## config.mk

```make
export PLATFORM = ihp-sg13g2
export DESIGN_NAME = conv3x3_mac_seq
export DESIGN_NICKNAME = d
export VERILOG_FILES = /design/src/rtl/conv3x3_mac_seq.sv
export SDC_FILE = /design/constraint.sdc
export NUM_CORES = 1
export LEC_CHECK = 0
export BUFFER_PORTS_ARGS = -buffer_cell sg13g2_buf_2
export CAP_MARGIN = 20
export CORE_AREA = 24 24 197 200
export DETAILED_ROUTE_END_ITERATION = 12
export DIE_AREA = 0 0 221 224
export MAX_ROUTING_LAYER = Metal4
export PLACE_DENSITY = 0.77
export SLEW_MARGIN = 20
export SYNTH_ARGS = -nofsm -noshare
export SYNTH_HDL_FRONTEND = slang
export SYNTH_SLANG_ARGS = --single-unit
```

## constraint.sdc

```tcl
create_clock -name clk_in -period 5.7 [get_ports clk_in]
set_input_delay 1.14 -clock clk_in [delete_from_list [all_inputs] [get_ports clk_in]]
set_output_delay 1.14 -clock clk_in [all_outputs]
set_load 0.01 [all_outputs]
```

## src/rtl/conv3x3_mac_seq.sv

```systemverilog
// rtl/conv3x3_mac_seq.sv - sequential 3x3 convolution MAC engine with shift normalisation and clip encoding
// Optional: CONV_ROUND_EN adds round-half-up before the normalisation shift.
module conv3x3_mac_seq #(
  parameter int PIX_W  = 8,
  parameter int COEF_W = 4,
  parameter int SHIFT  = 0,
  parameter int WIDTH  = 9
) (
  input  logic                 clk_in,
  input  logic                 rst_in,
  input  logic [9*PIX_W-1:0]   win_in,
  input  logic [9*COEF_W-1:0]  kern_in,
  input  logic                 in_valid,
  output logic                 in_ready,
  output logic [WIDTH-1:0]     data_out,
  output logic                 out_valid,
  input  logic                 out_ready
);
  localparam int ACC_W = PIX_W + COEF_W + 4;
  localparam logic signed [ACC_W-1:0] MAXV = ACC_W'((1 << (WIDTH-1)) - 1);
  localparam logic signed [ACC_W-1:0] RND  = ACC_W'((1 << SHIFT) >> 1);

  typedef enum logic [1:0] {S_IDLE, S_MAC, S_OUT} state_t;

  state_t                    state_q, state_d;
  logic [9*PIX_W-1:0]        win_q, win_d;
  logic [9*COEF_W-1:0]       kern_q, kern_d;
  logic signed [ACC_W-1:0]   acc_q, acc_d;
  logic [3:0]                tap_q, tap_d;
  logic [WIDTH-1:0]          data_q, data_d;

  logic [PIX_W-1:0]          pix;
  logic [COEF_W-1:0]         coef;
  logic signed [ACC_W-1:0]   pix_x, coef_x, prod, mac_sum, rounded, shifted;
  logic [WIDTH-1:0]          enc;

  assign pix    = win_q[tap_q*PIX_W +: PIX_W];
  assign coef   = kern_q[tap_q*COEF_W +: COEF_W];
  assign pix_x  = {{(ACC_W-PIX_W){1'b0}}, pix};
  assign coef_x = {{(ACC_W-COEF_W){coef[COEF_W-1]}}, coef};
  assign prod    = pix_x * coef_x;
  assign mac_sum = acc_q + prod;

`ifdef CONV_ROUND_EN
  assign rounded = mac_sum + RND;
`else
  assign rounded = mac_sum;
`endif

  assign shifted = rounded >>> SHIFT;

  // Negative results saturate to all ones so the clipper sees 2'b11 in the top bits.
  always_comb begin
    if (shifted[ACC_W-1])
      enc = {WIDTH{1'b1}};
    else if (shifted > MAXV)
      enc = {1'b1, {(WIDTH-1){1'b0}}};
    else
      enc = shifted[WIDTH-1:0];
  end

  always_ff @(posedge clk_in or posedge rst_in) begin
    if (rst_in)
      state_q <= S_IDLE;
    else
      state_q <= state_d;
  end

  always_comb begin
    state_d = state_q;
    case (state_q)
      S_IDLE:  if (in_valid)        state_d = S_MAC;
      S_MAC:   if (tap_q == 4'd8)   state_d = S_OUT;
      S_OUT:   if (out_ready)       state_d = S_IDLE;
      default:                      state_d = S_IDLE;
    endcase
  end

  always_comb begin
    in_ready  = (state_q == S_IDLE);
    out_valid = (state_q == S_OUT);
  end

  always_comb begin
    win_d  = win_q;
    kern_d = kern_q;
    acc_d  = acc_q;
    tap_d  = tap_q;
    data_d = data_q;
    case (state_q)
      S_IDLE: begin
        if (in_valid) begin
          win_d  = win_in;
          kern_d = kern_in;
          acc_d  = '0;
          tap_d  = '0;
        end
      end
      S_MAC: begin
        acc_d = mac_sum;
        if (tap_q == 4'd8) begin
          tap_d  = '0;
          data_d = enc;
        end else begin
          tap_d = tap_q + 4'd1;
        end
      end
      default: ;
    endcase
  end

  always_ff @(posedge clk_in or posedge rst_in) begin
    if (rst_in) begin
      win_q  <= '0;
      kern_q <= '0;
      acc_q  <= '0;
      tap_q  <= '0;
      data_q <= '0;
    end else begin
      win_q  <= win_d;
      kern_q <= kern_d;
      acc_q  <= acc_d;
      tap_q  <= tap_d;
      data_q <= data_d;
    end
  end

  assign data_out = data_q;

endmodule

```

# [Yosys cells after proc, flatten, opt, wreduce, memory -nomap -nowiden]
# Index checks and enable logic that the tools add are counted.
[op_classes] reduce_logical=6 eq_ne=6 add_sub_neg=2 shifts=2 mul=1 n_lt_le_gt_ge=1 n_mux=11
[ops] cell="variable part select 72 x 8 -> 8 bit" n=1
[ops] cell="variable part select 36 x 7 -> 4 bit" n=1
[ops] cell="case mux 16 bit (2 select lines)" n=1
[ops] cell="2-to-1 mux 9 bit" n=2
[ops] cell="adder 16 x 13 -> 16 bit" n=1
[ops] cell="greater-than comparator 16 x 9 -> 1 bit (second input constant)" n=1
[ops] cell="2-to-1 mux 16 bit" n=1
[ops] cell="multiplier 9 x 4 -> 13 bit" n=1
[ops] cell="2-to-1 mux 4 bit" n=2
[ops] cell="case mux 4 bit (2 select lines)" n=1
[ops] cell="2-to-1 mux 2 bit" n=3
[ops] cell="case mux 2 bit (3 select lines)" n=1
[ops] cell="AND reduction 2 bit" n=3
[ops] cell="adder 4 x 1 -> 4 bit (second input constant)" n=1
[ops] cell="equality test 4 bit (second input constant)" n=1
[ops] cell="inequality test 2 bit (second input constant)" n=2
[ops] cell="AND reduction 3 bit" n=1
[ops] cell="equality test 2 x 1 -> 1 bit (second input constant)" n=1
[ops] cell="equality test 2 bit (second input constant)" n=1
[ops] cell="logical NOT 2 bit" n=1
[ops] cell="inequality test 2 x 1 -> 1 bit (second input constant)" n=1
[ops] cell="nonzero test 2 bit" n=1
[totals] output_inout_bits=11 ff_bits=139 word_cells=35

# [Longest topological paths before layout]
# Gate-level depths: netlist of run 1.
[logic_depth] ltp_word=6 mapped_depth=26 depth_no_buf=17

# [Worst setup path before layout of run 1]
# Ideal clock, no wire load.
[synth_path] kind="flip-flop to flip-flop" from="reg tap_q[1]" to="reg data_q[6] (netlist: data_out[6])" slack_ps=2437 stages_incl_launch_ff=26 period_less_slack_ps=3263 arrival_time_ps=3135 setup_ps=128 path_cell_list="dfrbpq_1 buf_16 buf_16 mux4_1 nor2b_1 or3_1 buf_2 a22oi_1 buf_4 mux2_1 a221oi_1 and3_1 buf_2 nor4_1 nor4_1 nand4_1 a21oi_1 o21ai_1 buf_4 o21ai_1 buf_2 mux2_1 xor2_1 or4_1 buf_4 o21ai_1"
[synth_via] elab_chain_cells=6 elab_cells_between_ends=9 cone_classes="add/sub (1); mul (1); order compare (1); eq/ne (1); shift (2); mux (2); reduce/logical (1)"
[synth_lines] item="start, declared" line_no="29" rtl="logic [3:0] tap_q, tap_d;"
[synth_lines] item="start signal, assigned" line_no="123" rtl="tap_q <= tap_d;"
[synth_lines] item="variable part select 72 x 8 -> 8 bit / variable part select 36 x 7 -> 4 bit (equally long branches)" line_no="37, 38"
[synth_lines] item="multiplier 9 x 4 -> 13 bit" line_no="41" rtl="assign prod = pix_x * coef_x;"
[synth_lines] item="adder 16 x 13 -> 16 bit" line_no="42" rtl="assign mac_sum = acc_q + prod;"
[synth_lines] item="greater-than comparator 16 x 9 -> 1 bit" line_no="56" rtl="else if (shifted > MAXV)"
[synth_lines] item="2-to-1 mux 9 bit" line_no="56"
[synth_lines] item="2-to-1 mux 9 bit" line_no="54" rtl="if (shifted[ACC_W-1])"
[synth_lines] item="end signal, assigned" line_no="124" rtl="data_q <= data_d;"
[synth_lines] item="end, declared" line_no="30" rtl="logic [WIDTH-1:0] data_q, data_d;"
# Parallel ways exist; a longest one is shown, timed or not.
# A chain may end at the register's enable or synchronous reset.

# [Worst setup path after layout of run 1]
[layout_path] from="reg tap_q[1]" to="reg data_q[5] (netlist: data_out[5])"
# The elaborated chain is that of the path after synthesis.

==> run_results.csv, run 1 <==
group,metric,value,unit
setup_path,timing.rr.end,"data_out[5]",
detailed_routing,dr_wl_metal3,14800,um
hold_path,hold_path.class,"register to register",
setup_path,critical-path-top-delay-family,"simple AND/OR/NAND/NOR gates",
global_routing,track_usage,0.127,
yosys,ys_seq_area_frac,0.419,
setup_path,cpMostUsedCell,"buf_1",
global_routing,grt_antenna_before_repair,0,
clock_network,ctsResizeCount,0,
floorplan,rows,45,
clock_network,clk_path_buf_depth,3,
setup_path,criticalPathCategory,"register to register",
global_routing,grt_pass1_vias,7643,
floorplan,die_y,224,um
timing,finClkSkew,0.0177,ns
timing,drv_fanout,1,
setup_path,crit_arrival,4.81,ns
detailed_routing,firstDrtPassIters,5,
yosys,synthCells,916,
finish,fillers,1437,
clock_network,numCtsBuffers,49,
detailed_routing,drt-metal2-wl,18000,um
yosys,ys_warn_count,1,
floorplan,dieArea,49500,um^2
finish,syn2layout_area_growth,14.5,%
floorplan,core,29400,um^2
detailed_routing,route.metal4.wl,1640,um
global_routing,use_metal2,0.231,
floorplan,io_pins,123,
finish,final_common_cell,"mux2_1",
timing,tightest_slew,0.492,ns
global_routing,globalRoute.busiestLayer,"Metal2",
global_routing,metal3_usage,0.141,
detailed_routing,routed_wl,34400,um
setup_path,reg2reg_depth,21,
timing,rsz0062_at_grt,"no",
timing,timing_hold_violations_final,0,
floorplan,fp.dieW,221,um
global_routing,grt_util_metal4,0.00428,
clock_network,htree_levels,5,
setup_path,end_kind,"register",
timing,max_freq,0.218,GHz
setup_path,endpoint,"data_out[5]",
clock_network,cts_hold_buf,0,
detailed_routing,drt_iter0_drc,486,
setup_path,start_kind,"register",
global_routing,grt_pass1_wl,52700,um
clock_network,path_clk_slew,0.03,ns
run_status,violations,"fanout limit",
timing,maxSlewHeadroom,0.804,
yosys,yosys-top-cells-area,"dfrbpq_1, mux2_1, xnor2_1, o21ai_1, nand2_1",
finish,drive_above_1_share,0.165,
floorplan,tap_cells,0,
detailed_routing,drc,0,
place,numPortBuffers,122,
floorplan,start_util,0.553,
timing,finalCriticalPeriod,4.58,ns
clock_network,postCtsSetupBuffers,0,
timing,final-max-slew-violation-count,0,
setup_path,crit_fanout,8,
run_status,status,"finished, violations left",
setup_path,cp-startpoint,"tap_q[1]",
setup_path,reg2reg_from,"tap_q[1]",
yosys,syn_area_per_cell,17.7,um^2
timing,tns,0,ns
setup_path,reg2reg_slack,1.12,ns
clock_network,root_buffer,"buf_8",
setup_path,crit_cells,21,
place,gp_congestion,0.686,
clock_network,cts_tree,"built",
global_routing,grt.overflow.total,0,
setup_path,critPathMaxStageDelay,0.35,ns
yosys,yosysUniqueCellTypes,36,
setup_path,cp.required,5.93,ns
timing,finalSetupViolCount,0,
yosys,synth_top_area_frac,0.419,
setup_path,cpMaxStageDelayCell,"or4_1",
detailed_routing,vias_per_cell,6.76,
place,hpwl,26500,um
detailed_routing,antenna_left,0,
setup_path,crit_chain,"buf_1 -> buf_1 -> buf_1 -> mux2_1 -> nor2_1 -> or4_1 -> a22oi_1 -> buf_1 -> nor2_2 -> a221oi_1 -> and3_1 -> nor4_1 -> nor4_1 -> nand4_1 -> a21oi_1 -> o21ai_1 -> o21ai_1 -> xnor2_1 -> nand4_1 -> or4_1 -> o21ai_1",
detailed_routing,wl_per_cell,31.3,um
clock_network,cts_sinks,139,
finish,diodes,0,
global_routing,grt_max_degree,17,
job,cap_violations,0,
yosys,synth.largest_area_cell,"dfrbpq_1",
finish,fin_nets,1204,
setup_path,critPathBufInv,4,
yosys,synth_fp_nets,1028,
yosys,synth_area,16300,um^2
yosys,synth_seq_cells,139,
clock_network,clkLatencyLatePin,0.38,ns
detailed_routing,num_vias,7446,
finish,most-common-layout-cells,"mux2_1, dfrbpq_1, buf_2, buf_1, o21ai_1",
timing,fin_crit_sh,0.804,
worst reg2reg max path: stages, from the launching register on:
cell      delay, ns
dfrbpq_1       0.26
buf_1          0.19
buf_1          0.24
buf_1          0.28
mux2_1         0.17
nor2_1         0.05
or4_1          0.24
a22oi_1        0.29
buf_1          0.23
nor2_2         0.06
a221oi_1       0.18
and3_1         0.21
nor4_1         0.07
nor4_1         0.23
nand4_1        0.23
a21oi_1        0.21
o21ai_1        0.20
o21ai_1        0.29
xnor2_1        0.16
nand4_1        0.17
or4_1          0.35
o21ai_1        0.12
per-layer routing:
layer	vias up	share of wire
Metal2	3460	0.52
Metal3	239	0.43
Metal1	3747	-
Metal5	-	0
Metal4	0	0.048
worst min path at each step:
stage                    from         to  slack [ns]  depth (start not counted)
floorplan           acc_q[10]  acc_q[10]        0.26                          2
global placement    acc_q[10]  acc_q[10]        0.27                          2
detailed placement  acc_q[10]  acc_q[10]        0.28                          2
CTS                 acc_q[10]  acc_q[10]        0.28                          2
global route        acc_q[15]  acc_q[15]        0.31                          2
finish              acc_q[10]  acc_q[10]        0.28                          2
logic make-up after synthesis:
| family | after synthesis | share of synthesized area |
|---|---|---|
| muxes | 162 | 0.194 |
| buffers and inverters | 108 | 0.0652 |
| xor gates and xnor gates | 69 | 0.0616 |
| AOI/OAI and AO/OA | 166 | 0.108 |
| and+or+nand+nor | 272 | 0.153 |
| DFF | 139 | 0.419 |
flip-flops by register name, summed over array words and instances, names as in the netlist:
| signal | cells |
|---|---|
| kern_q | 36 |
| data_out | 9 |
| win_q | 72 |
| state_q | 2 |
| acc_q | 16 |
| tap_q | 4 |
cell usage after synthesis, drive strengths merged:
cell / n
nor4: 18
nand4: 12
nand2b: 8
dfrbpq: 139
nor2: 59
mux4: 11
nand2: 66
or4: 10
xor2: 18
nand3b: 3
xnor2: 51
nor2b: 14
and3: 9
inv: 33
or3: 8
a21oi: 28
and4: 4
nor3: 18
nand3: 10
and2: 21
a21o: 15
o21ai: 68
a22oi: 32
or2: 12
mux2: 151
buf: 75
a221oi: 23
metrics by stage:
stage          cell area, um^2  hold slack, ns   util  setup WS, ns  std cells
2_1_floorplan            16300           0.263      -          1.98        916
3_3_place_gp             17100           0.272  0.580          1.38       1041
3_5_place_dp             17100           0.277  0.580          1.21       1041
4_1_cts                  18600           0.284  0.633          1.17       1101
5_1_grt                  18600           0.309  0.633         0.735       1101
6_report                 18600           0.280  0.633          1.12       1101
cell type report:
| class | instances | area (um^2) | area share |
|---|---|---|---|
| clock inverters | 11 | 59.9 | 0.00322 |
| clock buffers | 49 | 1500 | 0.0808 |
| repair buffers | 200 | 1670 | 0.0899 |
| inverters | 33 | 181 | 0.00975 |
| multi-input cells | 669 | 8390 | 0.451 |
| flip-flops and latches | 139 | 6810 | 0.366 |
Power of run 1 is not shown: default switching activity piles up to over one toggle a cycle in this logic, so the estimate is an artifact.
==> inputs of run 2 (changes only) <==
--- a/config.mk
+++ b/config.mk
@@ -7,11 +7,11 @@
 export LEC_CHECK = 0
 export BUFFER_PORTS_ARGS = -buffer_cell sg13g2_buf_2
 export CAP_MARGIN = 20
-export CORE_AREA = 24 24 197 200
+export CORE_AREA = 24 24 199 202
 export DETAILED_ROUTE_END_ITERATION = 12
-export DIE_AREA = 0 0 221 224
+export DIE_AREA = 0 0 223 226
 export MAX_ROUTING_LAYER = Metal4
-export PLACE_DENSITY = 0.77
+export PLACE_DENSITY = 0.79
 export SLEW_MARGIN = 20
 export SYNTH_ARGS = -nofsm -noshare
 export SYNTH_HDL_FRONTEND = slang
==> constraint.sdc (replaced) <==
create_clock -name clk_in -period 4.1 [get_ports clk_in]
set_input_delay 0.82 -clock clk_in [delete_from_list [all_inputs] [get_ports clk_in]]
set_output_delay 0.82 -clock clk_in [all_outputs]
set_load 0.01 [all_outputs]
==> run_results.csv, run 2 (synthesis results as in run 1) <==
group,metric,value,unit
finish,fin_nets,1233,
global_routing,track_usage,0.125,
finish,largest_reg_flops,72,
finish,diodes,0,
timing,finalSetupViolCount,0,
place,numPortBuffers,122,
finish,fin_util,0.622,
clock_network,numCtsBuffers,49,
global_routing,grt_max_degree,17,
timing,final-max-slew-violation-count,0,
setup_path,crit_fanout,8,
floorplan,tap_cells,0,
detailed_routing,wl_per_cell,30.5,um
global_routing,grt_antenna_before_repair,0,
clock_network,cts_tree,"built",
floorplan,fp.dieW,223,um
clock_network,clk_path_buf_depth,3,
detailed_routing,routed_wl,34500,um
timing,drv_fanout,1,
global_routing,grt_pass1_wl,52300,um
floorplan,core,30400,um^2
floorplan,rows,46,
floorplan,dieArea,50400,um^2
clock_network,path_clk_slew,0.03,ns
finish,regMostFlops,"win_q",
setup_path,cp.required,4.33,ns
detailed_routing,num_vias,7566,
clock_network,root_buffer,"buf_8",
finish,drive_above_1_share,0.177,
clock_network,cts_sinks,139,
global_routing,grt.overflow.total,0,
global_routing,grt_pass1_vias,7510,
finish,most-common-layout-cells,"mux2_1, dfrbpq_1, buf_2, buf_1, o21ai_1",
timing,tns,0,ns
detailed_routing,drc,0,
place,hpwl,26700,um
timing,timing_hold_violations_final,0,
detailed_routing,firstDrtPassIters,5,
setup_path,end_kind,"register",
setup_path,criticalPathCategory,"register to register",
run_status,violations,"fanout limit",
timing,holdWs,0.286,ns
detailed_routing,drt_iter0_drc,523,
job,cap_violations,0,
clock_network,htree_levels,5,
hold_path,hold_path.class,"register to register",
floorplan,die_y,226,um
timing,fin_crit_sh,0.954,
detailed_routing,antenna_left,0,
run_status,status,"finished, violations left",
setup_path,start_kind,"register",
detailed_routing,vias_per_cell,6.70,
timing,maxSlewHeadroom,0.794,
clock_network,clkLatencyLatePin,0.38,ns
finish,final_common_cell,"mux2_1",
timing,finClkSkew,0.0220,ns
setup_path,crit_arrival,4.14,ns
timing,finalCriticalPeriod,3.91,ns
timing,tightest_slew,0.518,ns
floorplan,start_util,0.535,
timing,max_freq,0.256,GHz
place,gp_congestion,0.672,
finish,syn2layout_area_growth,16.2,%
finish,top_regs,"win_q: 72 flops, kern_q: 36 flops, acc_q: 16 flops",
floorplan,io_pins,123,
[run 2: cell types whose count changed in the layout (fill, tap and decap cells not counted), sizes merged]
cell,before,now
buf,249,278
[run 2: metal layers]
metal   up-vias  track usage  routed length (um)
Metal4        0      0.00423                1860
Metal3      274        0.137               14400
Metal1     3800            -                   -
Metal5        -            -                   0
Metal2     3492        0.229               18200
[run 2: final cells by class]
class	count	area [um^2]
multi-input cells	669	8400
flip-flops and latches	139	6810
repair buffers	229	1940
fillers	1478	11500
clock inverters	11	59.9
clock buffers	49	1500
inverters	33	181
[run 2: stage by stage]
step           instances  instance area (um^2)  setup WS [ns]
6_report            1130                 18900          0.190
4_1_cts             1109                 18700        0.00525
3_5_place_dp        1049                 17100         0.0594
5_1_grt             1130                 18900        -0.0642
3_3_place_gp        1049                 17100          0.202
2_1_floorplan        916                 16300          0.700
[run 2: repair_timing]
action                     CTS  global route
hold buffers                 0             0
hold endpoints to repair     0             0
resized for setup            0             5
setup endpoints to repair    0            11
setup buffers                0            21
[run 2: path summary, 6_finish.rpt]
path                            from     endpoint  slack, ns  cells past startpoint
max in group asynchronous     rst_in   kern_q[26]       2.47                      6
min in group asynchronous     rst_in    win_q[55]       0.70                      2
max                         tap_q[2]  data_out[5]       0.19                     22
min reg2reg                acc_q[10]    acc_q[10]       0.29                      2
max reg2reg                 tap_q[2]  data_out[5]       0.19                     22
min                        acc_q[10]    acc_q[10]       0.29                      2
[run 2: critical path: stages (launching register included)]
cell and delay, ns:
dfrbpq_1 0.26, buf_2 0.17, nand2b_1 0.12, buf_1 0.17
nor2_1 0.09, or4_1 0.27, buf_1 0.17, a22oi_1 0.18
xor2_1 0.20, xor2_1 0.20, a21oi_1 0.17, a221oi_1 0.20
xnor2_1 0.17, nand2_1 0.10, a21oi_2 0.14, o21ai_1 0.17
o21ai_1 0.14, buf_2 0.13, mux2_1 0.17, xor2_1 0.13
or4_1 0.22, buf_4 0.10, o21ai_1 0.09
Power of run 2 is left out for the same reason.
